File: src/rtl/zx_ps2_keyboard.sv
// PS/2 set-2 keyboard receiver and ZX Spectrum 8x5 key matrix decoder.
// Frames are taken from a debounced PS/2 clock. Valid bytes drive make/break
// updates of an active-low 40-key matrix. The matrix is read back through the
// CPU high address byte, as seen on port FE.
module zx_ps2_keyboard #(
  parameter int FILTER_LEN     = 8,
  parameter int TIMEOUT_CYCLES = 27000
) (
  input  logic        clk,
  input  logic        reset,
  input  logic        ps2_clk,
  input  logic        ps2_data,
  input  logic [7:0]  addr_hi,
  output logic [4:0]  keys,
  output logic [39:0] matrix,
  output logic [7:0]  scan_code,
  output logic        scan_valid,
  output logic        frame_err
);

  localparam int FL_W = $clog2(FILTER_LEN + 1);
  localparam int TO_W = $clog2(TIMEOUT_CYCLES + 1);

  typedef enum logic [1:0] {S_IDLE, S_DATA, S_PARITY, S_STOP} state_t;

  logic            r_clk_s1, r_clk_s2, r_dat_s1, r_dat_s2;
  logic            r_flt_clk;
  logic [FL_W-1:0] r_flt_cnt;
  logic [TO_W-1:0] r_to_cnt;
  state_t          r_state, w_state_nxt;
  logic [7:0]      r_shift;
  logic [2:0]      r_bit_cnt;
  logic            r_parity;
  logic [7:0]      r_scan_code;
  logic            r_scan_valid, r_frame_err;
  logic [39:0]     r_matrix;
  logic            r_brk, r_ext;
  logic            w_fall, w_timeout, w_accept, w_reject, w_key_hit;
  logic [5:0]      w_key_idx;
  logic [4:0]      w_keys;

  // Set-2 code to matrix index (row*5+col); bit 6 flags a mapped key.
  function automatic logic [6:0] map_key(input logic [7:0] code, input logic ext);
    logic [6:0] m;
    m = 7'd0;
    if (ext) begin
      case (code)
        8'h14: m = {1'b1, 6'd36};
        8'h5A: m = {1'b1, 6'd30};
        default: m = 7'd0;
      endcase
    end else begin
      case (code)
        8'h12, 8'h59: m = {1'b1, 6'd0};
        8'h1A: m = {1'b1, 6'd1};   8'h22: m = {1'b1, 6'd2};   8'h21: m = {1'b1, 6'd3};
        8'h2A: m = {1'b1, 6'd4};   8'h1C: m = {1'b1, 6'd5};   8'h1B: m = {1'b1, 6'd6};
        8'h23: m = {1'b1, 6'd7};   8'h2B: m = {1'b1, 6'd8};   8'h34: m = {1'b1, 6'd9};
        8'h15: m = {1'b1, 6'd10};  8'h1D: m = {1'b1, 6'd11};  8'h24: m = {1'b1, 6'd12};
        8'h2D: m = {1'b1, 6'd13};  8'h2C: m = {1'b1, 6'd14};  8'h16: m = {1'b1, 6'd15};
        8'h1E: m = {1'b1, 6'd16};  8'h26: m = {1'b1, 6'd17};  8'h25: m = {1'b1, 6'd18};
        8'h2E: m = {1'b1, 6'd19};  8'h45: m = {1'b1, 6'd20};  8'h46: m = {1'b1, 6'd21};
        8'h3E: m = {1'b1, 6'd22};  8'h3D: m = {1'b1, 6'd23};  8'h36: m = {1'b1, 6'd24};
        8'h4D: m = {1'b1, 6'd25};  8'h44: m = {1'b1, 6'd26};  8'h43: m = {1'b1, 6'd27};
        8'h3C: m = {1'b1, 6'd28};  8'h35: m = {1'b1, 6'd29};  8'h5A: m = {1'b1, 6'd30};
        8'h4B: m = {1'b1, 6'd31};  8'h42: m = {1'b1, 6'd32};  8'h3B: m = {1'b1, 6'd33};
        8'h33: m = {1'b1, 6'd34};  8'h29: m = {1'b1, 6'd35};  8'h14: m = {1'b1, 6'd36};
        8'h3A: m = {1'b1, 6'd37};  8'h31: m = {1'b1, 6'd38};  8'h32: m = {1'b1, 6'd39};
        default: m = 7'd0;
      endcase
    end
    return m;
  endfunction

  // Two-flop synchronisers; lines idle high.
  always_ff @(posedge clk or negedge reset) begin
    if (!reset) begin
      r_clk_s1 <= 1'b1; r_clk_s2 <= 1'b1;
      r_dat_s1 <= 1'b1; r_dat_s2 <= 1'b1;
    end else begin
      r_clk_s1 <= ps2_clk;  r_clk_s2 <= r_clk_s1;
      r_dat_s1 <= ps2_data; r_dat_s2 <= r_dat_s1;
    end
  end

  // Glitch filter: the level flips on the FILTER_LEN-th consecutive differing sample.
  always_ff @(posedge clk or negedge reset) begin
    if (!reset) begin
      r_flt_clk <= 1'b1;
      r_flt_cnt <= '0;
    end else if (r_clk_s2 == r_flt_clk) begin
      r_flt_cnt <= '0;
    end else if (r_flt_cnt == FL_W'(FILTER_LEN - 1)) begin
      r_flt_clk <= ~r_flt_clk;
      r_flt_cnt <= '0;
    end else begin
      r_flt_cnt <= r_flt_cnt + 1'b1;
    end
  end

  assign w_fall = r_flt_clk & ~r_clk_s2 & (r_flt_cnt == FL_W'(FILTER_LEN - 1));

  // Frame state register.
  always_ff @(posedge clk or negedge reset) begin
    if (!reset) r_state <= S_IDLE;
    else        r_state <= w_state_nxt;
  end

  // Next state: a fall outranks an expiring timeout.
  always_comb begin
    w_state_nxt = r_state;
    w_timeout   = 1'b0;
    if (w_fall) begin
      case (r_state)
        S_IDLE:   if (!r_dat_s2) w_state_nxt = S_DATA;
        S_DATA:   if (r_bit_cnt == 3'd7) w_state_nxt = S_PARITY;
        S_PARITY: w_state_nxt = S_STOP;
        S_STOP:   w_state_nxt = S_IDLE;
        default:  w_state_nxt = S_IDLE;
      endcase
    end else if (r_state != S_IDLE && r_to_cnt == TO_W'(TIMEOUT_CYCLES - 1)) begin
      w_state_nxt = S_IDLE;
      w_timeout   = 1'b1;
    end
  end

  // Frame verdict at the stop bit: stop must be 1 and data+parity odd.
  always_comb begin
    w_accept = 1'b0;
    w_reject = w_timeout;
    if (w_fall && r_state == S_STOP) begin
      if (r_dat_s2 && (^{r_shift, r_parity})) w_accept = 1'b1;
      else                                    w_reject = 1'b1;
    end
  end

  // Bit shifter, bit counter and parity capture.
  always_ff @(posedge clk or negedge reset) begin
    if (!reset) begin
      r_shift   <= '0;
      r_bit_cnt <= '0;
      r_parity  <= 1'b0;
    end else if (w_fall) begin
      if (r_state == S_IDLE) r_bit_cnt <= '0;
      if (r_state == S_DATA) begin
        r_shift   <= {r_dat_s2, r_shift[7:1]};
        r_bit_cnt <= r_bit_cnt + 1'b1;
      end
      if (r_state == S_PARITY) r_parity <= r_dat_s2;
    end
  end

  // Inactivity counter: runs only inside a frame, cleared by every fall.
  always_ff @(posedge clk or negedge reset) begin
    if (!reset)                                      r_to_cnt <= '0;
    else if (w_fall || w_timeout || r_state == S_IDLE) r_to_cnt <= '0;
    else                                             r_to_cnt <= r_to_cnt + 1'b1;
  end

  // Received byte and one-cycle status pulses.
  always_ff @(posedge clk or negedge reset) begin
    if (!reset) begin
      r_scan_code  <= 8'h00;
      r_scan_valid <= 1'b0;
      r_frame_err  <= 1'b0;
    end else begin
      r_scan_valid <= w_accept;
      r_frame_err  <= w_reject;
      if (w_accept) r_scan_code <= r_shift;
    end
  end

  assign {w_key_hit, w_key_idx} = map_key(r_scan_code, r_ext);

  // Make/break decoder applied the cycle after each accepted byte.
  always_ff @(posedge clk or negedge reset) begin
    if (!reset) begin
      r_matrix <= '1;
      r_brk    <= 1'b0;
      r_ext    <= 1'b0;
    end else if (r_scan_valid) begin
      case (r_scan_code)
        8'hF0: r_brk <= 1'b1;
        8'hE0: r_ext <= 1'b1;
        8'hAA, 8'hFA, 8'hEE, 8'hFE: begin end
        8'h00, 8'hFF: begin
          r_matrix <= '1;
          r_brk    <= 1'b0;
          r_ext    <= 1'b0;
        end
        default: begin
          if (w_key_hit) r_matrix[w_key_idx] <= r_brk;
          r_brk <= 1'b0;
          r_ext <= 1'b0;
        end
      endcase
    end
  end

  // Port-FE read: AND together every half-row whose address bit is low.
  always_comb begin
    w_keys = 5'b11111;
    for (int r = 0; r < 8; r++) begin
      if (!addr_hi[r]) w_keys = w_keys & r_matrix[r*5 +: 5];
    end
  end

  assign keys       = w_keys;
  assign matrix     = r_matrix;
  assign scan_code  = r_scan_code;
  assign scan_valid = r_scan_valid;
  assign frame_err  = r_frame_err;

endmodule

File: config.mk
export PLATFORM = ihp-sg13g2
export DESIGN_NAME = zx_ps2_keyboard
export DESIGN_NICKNAME = d
export VERILOG_FILES = /design/src/rtl/zx_ps2_keyboard.sv
export SDC_FILE = /design/constraint.sdc
export NUM_CORES = 1
export LEC_CHECK = 0
export BUFFER_PORTS_ARGS = -buffer_cell sg13g2_buf_2
export CORE_MARGIN = 20
export CORE_UTILIZATION = 50
export DETAILED_ROUTE_END_ITERATION = 12
export PLACE_DENSITY = 0.8
export SYNTH_ARGS = -nofsm -noshare
export SYNTH_HDL_FRONTEND = slang
export SYNTH_SLANG_ARGS = --single-unit
File: constraint.sdc
create_clock -name clk -period 1.7 [get_ports clk]
set_input_delay 0.085 -clock clk [delete_from_list [all_inputs] [get_ports clk]]
set_output_delay 0.085 -clock clk [all_outputs]
set_load 0.01 [all_outputs]
# After elaboration in Yosys (flattened, before gate mapping)
# Memory sizes are Yosys's and may differ from the RTL's.
# Cells that the tools add are included.
# word_totals
reg_bits,90
romBits,896
in_bits,12
output_inout_bits,55
word_cells,115
n_memories,1
# mem_list
name,depth,word_bits,rd,rd_clocked_by_memory_dff,write_ports,line,rtl
(no name shown),128,7,1,0,0,53,case (code)
# op_classes
add_sub_neg,3
n_lt_le_gt_ge,2
eq_ne,18
mux,34
n_bitwise,15
reduce_logical,25
# ops
cell,count
case mux 40 bit (2 select lines),1
"== test 8 bit, second input constant",7
bitwise mux 40 bit,1
2-to-1 mux 40 bit,1
2-to-1 mux 5 bit,8
bitwise AND 5 bit,7
"adder 15 x 1 -> 15 bit, second input constant",1
"== test 15 bit, second input constant",1
2-to-1 mux 15 bit,1
2-to-1 mux 7 bit,2
case mux 7 bit (2 select lines),1
AND reduction 2 bit,6
OR reduction 5 bit,2
XOR reduction 9 bit,1
"== test 8 x 5 -> 1 bit, second input constant",1
"== test 8 x 7 -> 1 bit, second input constant",1
logical NOT 8 bit,1
2-to-1 mux 2 bit,4
2-to-1 mux 4 bit,2
case mux 2 bit (4 select lines),1
nonzero test 2 bit,4
"< comparator 6 x 7 -> 1 bit, second input constant",1
2-to-1 mux 1 bit,7
demux 1 bit (select 6 bit),1
19 further kinds,34

# Depth between registers and ports, before layout
# Gate-level depths: netlist of the first run.
# depth
depth_word,15
mapped_depth,12
depth_no_buf,8

# Worst setup path before layout of the first run
# OpenSTA, ideal clock, no wires.
# synth_timing
path_kind,register to register
start,"reg r_scan_code[1], in the netlist scan_code[1]"
end,"reg r_matrix[6], in the netlist matrix[6]"
arrival_time_ns,1.454
t_required_ns,1.582
path_slack_ns,0.128
stages_incl_launch_ff,12
n_path_buf,3
path_cell_list,dfrbpq_1 -> buf_8 -> and3_2 -> nand4_1 -> o21ai_1 -> buf_2 -> nor4_1 -> a221oi_1 -> nand3_1 -> buf_4 -> nand3b_1 -> mux2_1
# synth_via
elab_chain_len,10
elab_cells_between_ends,27
classes_between,order compare (2); eq/ne (9); mux (8); bitwise (1); reduce/logical (6); memory (1)
# synth_lines
element,line,rtl
start: declaration,34,logic [7:0] r_scan_code;
start signal: assignment,168,if (w_accept) r_scan_code <= r_shift;
"memory (128 x 7 bit), or another cell as far along",n/a,
2-to-1 mux 7 bit or case mux 7 bit (2 select lines) (tied branches),"53, 47",
2-to-1 mux 7 bit,46,if (ext) begin
< comparator 6 x 7 -> 1 bit (implied by the code) or greater-or-equal comparator 6 x 1 -> 1 bit (tied branches),191,if (w_key_hit) r_matrix[w_key_idx] <= r_brk;
logical AND 1 bit (implied by the code),191,
2-to-1 mux 1 bit (implied by the code),191,
demux 1 bit (select 6 bit),191,
bitwise mux 40 bit,191,
2-to-1 mux 40 bit,191,
case mux 40 bit (2 select lines),181,case (r_scan_code)
end signal: indexed assignment,191,
end: declaration,36,logic [39:0] r_matrix;
# Parallel ways exist; a longest one is shown, timed or not. The select of a mux whose other input is x is not followed.
# A chain may end at the register's enable or synchronous reset.

# Final worst setup path of the first run
# layout_timing
start,"reg r_scan_code[3], in the netlist scan_code[3]"
end,"reg r_matrix[16], in the netlist matrix[16]"
# Same word-level chain as after synthesis.

==> results.cfg, run 1 <==
[setup_path]
r2r-end = matrix[16]
r2r_start = scan_code[3]
r2r.worst_path.cells = 11
critPathLaunchType = flip-flop
critPathRequiredTime_ns = 1.87
crit_start = scan_code[3]
crit_fanout = 8
critical_path_class = reg -> reg
r2r_slack_ns = 0.01
arrival_ns = 1.86
worstSetupEndpointType = flip-flop

[route]
ant_nets = 0
drt_iter0_drc = 397
first_pass_iters = 5
num_vias = 5351
remaining_drc_errors = 0
viasPerCell = 6.40
drt_wl_total_um = 21900
routedWlPerCell_um = 26.2

[run]
cap_violations = 0

[logic_synthesis]
synth.distinct_cells = 36
syn_nets = 677
ys_ff_latch = 90
synth_area_leaders = dfrbpq_1 (43%), mux2_1 (10%), a21oi_1 (4.6%)
synth_area_per_cell_um2 = 15.4
yosysWarnings = 1
synth-main-ff-cell = dfrbpq_1
yosys.area.top_type_share_pct = 43.1
ys_seq_area_share_pct = 43.1
syn_area_um2 = 10200
yosys.area.top_type = dfrbpq_1
synthCells = 665

[power_and_ir_drop]
ir_worst_vdd_mv = 15.5
leakagePower_nw = 556
p_per_area_nw_per_um2 = 415

[layout]
drive_gt1_share_pct = 22.0
fin_nets = 844
layout_common_cells = buf_2 (97), buf_1 (86), dfrbpq_1 (84)
mostFrequentLayoutCell = buf_2
final_util_pct = 62.6
area_growth_pct = 22.1
diodes = 0

[cts]
cts.path.max_buffers = 2
cts.htree.levels = 4
cts.sinks = 90
cts_root_buf = buf_8
clock_latency_ns = 0.29
cts_tree = done
clkTransAtPathRegs_ns = 0.03
cts_buffers = 17

[timing]
max_slew.worst_pin.slew_ns = 0.259
fmax_ghz = 0.592
whs_ns = 0.192
slew_violations = 0
fin_tns_setup_ns = 0
fin_ws_ns = 0.0104
period_minus_slack_ns = 1.69
drv_fanout = 1
hold_viol_final = 0
finalSetupViolCount = 0
rsz0062_at_grt = yes
fin_crit_sh_pct = 99.4
fin_skew_ns = 0.0111
relSlewSlack_pct = 89.7

[global_route]
grtUsagemetal4_pct = 0.215
grt_pass1_vias = 5096
grt_use_metal2_pct = 21.7
grt_use_total_pct = 8.44
grt_max_degree = 17
busiest_layer = Metal2
use_metal3_pct = 12.9
grt_first_pass_wirelength_um = 33300
antenna_found_initial = 0
grt_overflow = 0

[min_path]
hold_depth = 0
worstHoldEndpoint = r_clk_s2
hold_start = r_clk_s1
hp-class = reg -> reg

[placed_design]
io_buffers = 66
dp_hpwl_um = 16500
place.gp.congestion = 0.543
pre_cts_slack_ns = -0.0359

[floorplan]
ios = 67
tap_cells = 0
num_rows = 37
initial_utilization_pct = 51.3
die_y_um = 183
coreArea_um2 = 19900
die_w_um = 183
die-area_um2 = 33500

[outcome]
violations = max-fanout violations
status = finished, violations left
how the worst max path moves through the flow:
stage / to
5_1_grt: matrix[16]
3_3_place_gp: matrix[24]
6_report: matrix[16]
4_1_cts: matrix[17]
3_5_place_dp: matrix[24]
2_1_floorplan: matrix[6]
cells in the mapped netlist, types with 2 or more instances:
cell and number:
a21o_1 4, a21oi_1 52, a21oi_2 2, a221oi_1 4, a22oi_1 7, and2_1 10
buf_1 26, buf_2 12, buf_4 10, buf_8 5, dfrbpq_1 90, inv_1 57
mux2_1 58, nand2_1 46, nand2b_1 43, nand3_1 22, nand3b_1 7, nand4_1 12
nor2_1 63, nor2_2 2, nor2b_1 7, nor3_1 9, nor3_2 5, nor4_1 12
nor4_2 4, o21ai_1 52, or2_1 10, xnor2_1 18, xor2_1 9
what timing repair did:
action                                  CTS  global route
resized for setup                        11            50
endpoints found under the setup margin   32            39
setup buffers                             3            25
hold buffers                              3             0
gates cloned                              0             0
pin swaps                                 3            27
hold endpoints to repair                  3             0
stage by stage:
step                std cells  instance area [um2]  total power [mW]
finish                    836                12500              5.18
global route              836                12500              5.31
CTS                       811                12100              5.20
detailed placement        782                11200              3.12
global placement          782                11200              3.11
floorplan                 665                10200              3.06
sequential cells by signal (all words and copies together), names as in the netlist, 2 cells and up:
signal	count
matrix	40
r_to_cnt	15
r_shift	8
scan_code	8
r_flt_cnt	4
r_bit_cnt	3
r_state	2
critical path, stage by stage (launching register included):
cell	delay [ns]
dfrbpq_2	0.21
buf_8	0.09
nand2_2	0.07
and2_1	0.08
a221oi_1	0.18
buf_2	0.13
o21ai_1	0.10
buf_1	0.10
nor4_2	0.21
and2_2	0.20
nand2_2	0.05
mux2_1	0.15
power by group:
part	internal, mW	switching [mW]
Clock	1.42	0.655
Combinational	0.0573	0.0828
Sequential	2.93	0.0298
Total	4.41	0.767
area by class of cell:
cell class | instances | area, um2
Clock buffer | 17 | 749
Clock inverter | 6 | 32.7
Fill cell | 982 | 7460
Inverter | 57 | 310
Multi-Input combinational cell | 465 | 5110
Sequential cell | 90 | 4420
Timing Repair Buffer | 201 | 1860
metal layers:
layer / vias up / wire (um)
Metal5: - / 0
Metal4: 0 / 1670
Metal3: 286 / 9370
Metal2: 2426 / 10900
Metal1: 2639 / -
logic make-up after synthesis:
kind of cell              after synthesis  synth area share (%)
AOI/OAI and AO/OA                     121                  11.3
xor gates and xnor gates               27                  3.83
buffers and inverters                 110                  8.52
DFF                                    90                  43.1
muxes                                  58                  10.3
and+or+nand+nor                       259                  22.9
(Power assumes the default switching activity.)
==> inputs of run 2 (changes only) <==
--- a/config.mk
+++ b/config.mk
@@ -10,6 +10,8 @@
 export CORE_UTILIZATION = 50
 export DETAILED_ROUTE_END_ITERATION = 12
 export PLACE_DENSITY = 0.8
+export RECOVER_POWER = 50
 export SYNTH_ARGS = -nofsm -noshare
 export SYNTH_HDL_FRONTEND = slang
 export SYNTH_SLANG_ARGS = --single-unit
+export TNS_END_PERCENT = 100
==> constraint.sdc (replaced) <==
create_clock -name clk -period 1.8 [get_ports clk]
set_input_delay 0.09 -clock clk [delete_from_list [all_inputs] [get_ports clk]]
set_output_delay 0.09 -clock clk [all_outputs]
set_load 0.01 [all_outputs]
==> results.cfg, run 2 (same netlist as run 1, synthesis figures left out) <==
[setup_path]
r2r.worst_path.cells = 10
r2r_start = scan_code[4]
critPathLaunchType = flip-flop
r2r_slack_ns = 0.07
r2r-end = matrix[24]
worstSetupEndpointType = flip-flop
crit_fanout = 8
arrival_ns = 1.91
critPathRequiredTime_ns = 1.98
critical_path_class = reg -> reg

[timing]
fmax_ghz = 0.578
max_slew.worst_pin.slew_ns = 0.272
fin_ws_ns = 0.0708
slew_violations = 0
period_minus_slack_ns = 1.73
finalSetupViolCount = 0
fin_skew_ns = 0.00599
fin_crit_sh_pct = 96.1
relSlewSlack_pct = 89.1
hold_viol_final = 0
fin_tns_setup_ns = 0
drv_fanout = 1

[layout]
area_growth_pct = 18.1
layout_common_cells = buf_1 (101), dfrbpq_1 (85), inv_1 (63)
mostFrequentLayoutCell = buf_1
largest_reg_flops = 40
final_cells = 810
drive_gt1_share_pct = 15.4
fin_nets = 818
final_util_pct = 60.6
fillers = 1046
diodes = 0

[cts]
cts.htree.levels = 4
clock_latency_ns = 0.30
cts.path.max_buffers = 2
cts.sinks = 90
cts_buffers = 17
cts_root_buf = buf_8
clkTransAtPathRegs_ns = 0.03
cts_tree = done

[route]
ant_nets = 0
drt_iter0_drc = 376
routedWlPerCell_um = 26.4
drt_wl_total_um = 21400
viasPerCell = 6.50
first_pass_iters = 5
remaining_drc_errors = 0
num_vias = 5263

[placed_design]
pre_cts_slack_ns = -0.0207
dp_hpwl_um = 16700
io_buffers = 66
place_inst = 774
place.gp.congestion = 0.552

[global_route]
use_metal3_pct = 13.2
grt_pass1_vias = 5192
grt_use_total_pct = 8.57
grtUsagemetal4_pct = 0.484
antenna_found_initial = 0
grt_first_pass_wirelength_um = 33500
grt_overflow = 0
busiest_layer = Metal2
grt_max_degree = 17
grt_use_metal2_pct = 21.6

[power_and_ir_drop]
power.switching_uw = 715
pwr-share-clk_pct = 39.9
p_per_area_nw_per_um2 = 404
ir_worst_vdd_mv = 5.63
p_seq_share_pct = 57.4
total_power_mw = 4.88
leakagePower_nw = 562
intPower_mw = 4.16
comb_power_share_pct = 2.7
sw_frac_of_total_pct = 14.7

[min_path]
hold_depth = 0
worstHoldEndpoint = r_clk_s2
hold_start = r_clk_s1
hp-class = reg -> reg

[outcome]
status = finished, violations left
violations = max-fanout violations

[floorplan]
die_w_um = 183
die-area_um2 = 33500
die_y_um = 183
coreArea_um2 = 19900
tap_cells = 0
num_rows = 37
initial_utilization_pct = 51.3
ios = 67

[run]
cap_violations = 0
run 2: changes by cell type in the layout (fill, tap and decap cells not counted), moves of 2 or more:
cell | previous run | this run
nand2b_1 | 39 | 41
a21oi_2 | 6 | 4
nor2_2 | 11 | 5
buf_8 | 11 | 8
nor4_2 | 8 | 5
buf_2 | 97 | 59
a21oi_1 | 48 | 50
nand2_1 | 41 | 44
nor2_1 | 54 | 60
nand2b_2 | 5 | 3
buf_1 | 86 | 101
nand2_2 | 6 | 3
nor4_1 | 8 | 11
run 2: cell type report:
class	count	area [um2]	area share [%]
multi-input cells	465	5010	41.5
flip-flops and latches	90	4420	36.6
repair buffers	175	1550	12.9
clock buffers	17	749	6.20
inverters	57	310	2.57
clock inverters	6	32.7	0.270
run 2: layer usage:
layer / up-vias / routed length, um
Metal3: 227 / 9490
Metal2: 2446 / 10500
Metal1: 2588 / -
Metal5: - / 24
Metal4: 2 / 1360
run 2: what timing repair did:
action | 4_1_cts | 5_1_grt
hold buffers | 2 | 0
endpoints found under the hold margin | 2 | 0
setup buffers | 2 | 9
pin swaps | 0 | 12
gates resized for setup | 2 | 28
endpoints found under the setup margin | 2 | 38
run 2: worst max path at each step:
stage / start / to / depth (start not counted)
after floorplan: scan_code[1] / matrix[6] / 11
after global placement: scan_code[2] / matrix[24] / 10
after detailed placement: scan_code[2] / matrix[24] / 10
after CTS: scan_code[0] / matrix[24] / 11
after global routing: scan_code[2] / matrix[23] / 11
final: scan_code[4] / matrix[24] / 10
run 2: power by group through the flow:
| stage | clock (mW) | combinational (mW) | sequential, mW |
|---|---|---|---|
| 2_1_floorplan | 0 | 0.0714 | 2.82 |
| 3_3_place_gp | 0 | 0.121 | 2.82 |
| 3_5_place_dp | 0 | 0.128 | 2.82 |
| 4_1_cts | 1.98 | 0.131 | 2.80 |
| 5_1_grt | 2.06 | 0.145 | 2.80 |
| 6_report | 1.95 | 0.130 | 2.80 |
run 2: worst max-delay path: stages, from the launching register on:
cell and delay, ns:
dfrbpq_2 0.21, buf_8 0.09, buf_1 0.15, nand2b_1 0.12
nand4_1 0.08, o21ai_1 0.06, or4_1 0.19, a21oi_2 0.16
and2_1 0.22, nand4_1 0.17, mux2_1 0.16
run 2: stage by stage:
| stage | hold WS (ns) | cell area [um2] |
|---|---|---|
| finish | 0.194 | 12100 |
| global route | 0.199 | 12100 |
| CTS | 0.144 | 11900 |
| detailed placement | 0.188 | 11000 |
| global placement | 0.186 | 11000 |
| floorplan | 0.141 | 10200 |
==> inputs of run 3 (changes only) <==
--- a/config.mk
+++ b/config.mk
@@ -6,7 +6,8 @@
 export NUM_CORES = 1
 export LEC_CHECK = 0
 export BUFFER_PORTS_ARGS = -buffer_cell sg13g2_buf_2
-export CORE_MARGIN = 20
+export CORE_ASPECT_RATIO = 1.25
+export CORE_MARGIN = 30
 export CORE_UTILIZATION = 50
 export DETAILED_ROUTE_END_ITERATION = 12
 export PLACE_DENSITY = 0.8
==> results.cfg, run 3 (same netlist as run 1, synthesis figures left out) <==
[outcome]
status = finished, violations left
violations = max-fanout violations

[setup_path]
timing.critical_path.slowest_cell_delay_ns = 0.22
critPathRequiredTime_ns = 1.98
arrival_ns = 1.94
worstSetupEndpointType = flip-flop
cpMostUsedCell = and2_1
r2r_slack_ns = 0.04
critical_path_class = reg -> reg
r2r-end = matrix[24]
crit_chain = buf_2 > buf_1 > nor2_1 > and2_1 > or4_1 > a21oi_2 > and2_1 > nand4_1 > mux2_1
crit_fanout = 8
r2r.worst_path.cells = 9
crit_slowest_cell = dfrbpq_2
crit_start = scan_code[2]
r2r_start = scan_code[2]
critPathLaunchType = flip-flop

[cts]
cts.sinks = 90
cts_root_buf = buf_8
cts_tree = done
cts.htree.levels = 4
cts_buffers = 17
clkTransAtPathRegs_ns = 0.03
clock_latency_ns = 0.30
cts.path.max_buffers = 2

[timing]
drv_fanout = 1
rsz0062_at_grt = yes
finalSetupViolCount = 0
whs_ns = 0.155
period_minus_slack_ns = 1.76
relSlewSlack_pct = 87.2
fin_skew_ns = 0.00646
fmax_ghz = 0.569
slew_violations = 0
max_slew.worst_pin.slew_ns = 0.320
fin_crit_sh_pct = 97.7
hold_viol_final = 0

[global_route]
antenna_found_initial = 0
grt_pass1_vias = 5026
grt_use_total_pct = 7.08
grt_first_pass_wirelength_um = 34000
grt_max_degree = 17
grt_overflow = 0

[layout]
fin_nets = 820
seq_area_um2 = 4420
diodes = 0
layout_common_cells = buf_1 (105), dfrbpq_1 (84), inv_1 (62)
multi_input_area_um2 = 5070
fillers = 1047
area_growth_pct = 18.4
drive_gt1_share_pct = 16.9
mostFrequentLayoutCell = buf_1
final_util_pct = 59.9
largest_reg_flops = 40

[route]
drt_iter0_drc = 393
viasPerCell = 6.62
remaining_drc_errors = 0
drt_wl_total_um = 22300
routedWlPerCell_um = 27.5
first_pass_iters = 5
num_vias = 5379
ant_nets = 0

[power_and_ir_drop]
ir_worst_vdd_mv = 14.4
p_per_area_nw_per_um2 = 405
leakagePower_nw = 582

[placed_design]
place.gp.congestion = 0.602
io_buffers = 66
dp_hpwl_um = 17500

[floorplan]
coreArea_um2 = 20200
die-area_um2 = 41300
num_rows = 42
ios = 67
initial_utilization_pct = 50.6
die_w_um = 188
tap_cells = 0
die_y_um = 220

[min_path]
hp-class = in -> async

[run]
cap_violations = 0
[run 3: cell count changes in the layout (fill, tap and decap cells not counted), sizes merged]
cell / previous run / this run
buf: 190 / 192
[run 3: critical path, delay by kind of cell (launching register included)]
family | cells | cell delay, ns
AO/OA/AOI/OAI | 1 | 0.16
multiplexers | 1 | 0.17
AND/OR/NAND/NOR | 5 | 0.85
flip-flops | 1 | 0.22
buffers and inverters | 2 | 0.25
[run 3: final cells by class]
cell class	count	share of cell area (%)
timing repair buffer	177	12.5
clock inverter	6	0.270
clock buffer	17	6.19
inverter	57	2.58
sequential	90	36.5
multi-input combinational	465	41.9
[run 3: timing repair]
item,in CTS,in global routing
resized for setup,3,47
setup buffers,0,12
hold buffers,2,0
setup endpoints to repair,14,39
pin swaps,0,16
endpoints found under the hold margin,2,0
[run 3: report_power, final]
| part | total (mW) | internal, mW | switching, mW |
|---|---|---|---|
| sequential | 2.80 | 2.77 | 0.0270 |
| combinational | 0.130 | 0.0519 | 0.0781 |
| clock | 1.98 | 1.34 | 0.637 |
[run 3: layer usage]
layer   vias up  GRT usage [%]  wire length, um
Metal1     2592              -                -
Metal4        3          0.442             1410
Metal5        -              0                9
Metal2     2530           18.7            11700
Metal3      254           10.2             9160
[run 3: per-stage QoR]
step | TNS, ns | instance area (um2) | total power [mW] | std cells | setup slack (ns)
after floorplan | 0 | 10200 | 2.89 | 665 | 0.228
after global placement | 0 | 11000 | 2.94 | 775 | 0.0312
after detailed placement | -0.0880 | 11000 | 2.95 | 775 | -0.0457
after CTS | 0 | 11900 | 4.91 | 800 | 0.00249
after global routing | -0.460 | 12100 | 5.01 | 812 | -0.0527
final | 0 | 12100 | 4.91 | 812 | 0.0421
[run 3: worst max path at each step]
stage                     cells after the start  slack (ns)    endpoint
final                                         9        0.04  matrix[24]
after global routing                          9       -0.05   matrix[5]
after CTS                                     9       0.002   matrix[5]
after detailed placement                     10       -0.05  matrix[23]
after global placement                       10        0.03   matrix[6]
after floorplan                              11        0.23   matrix[6]
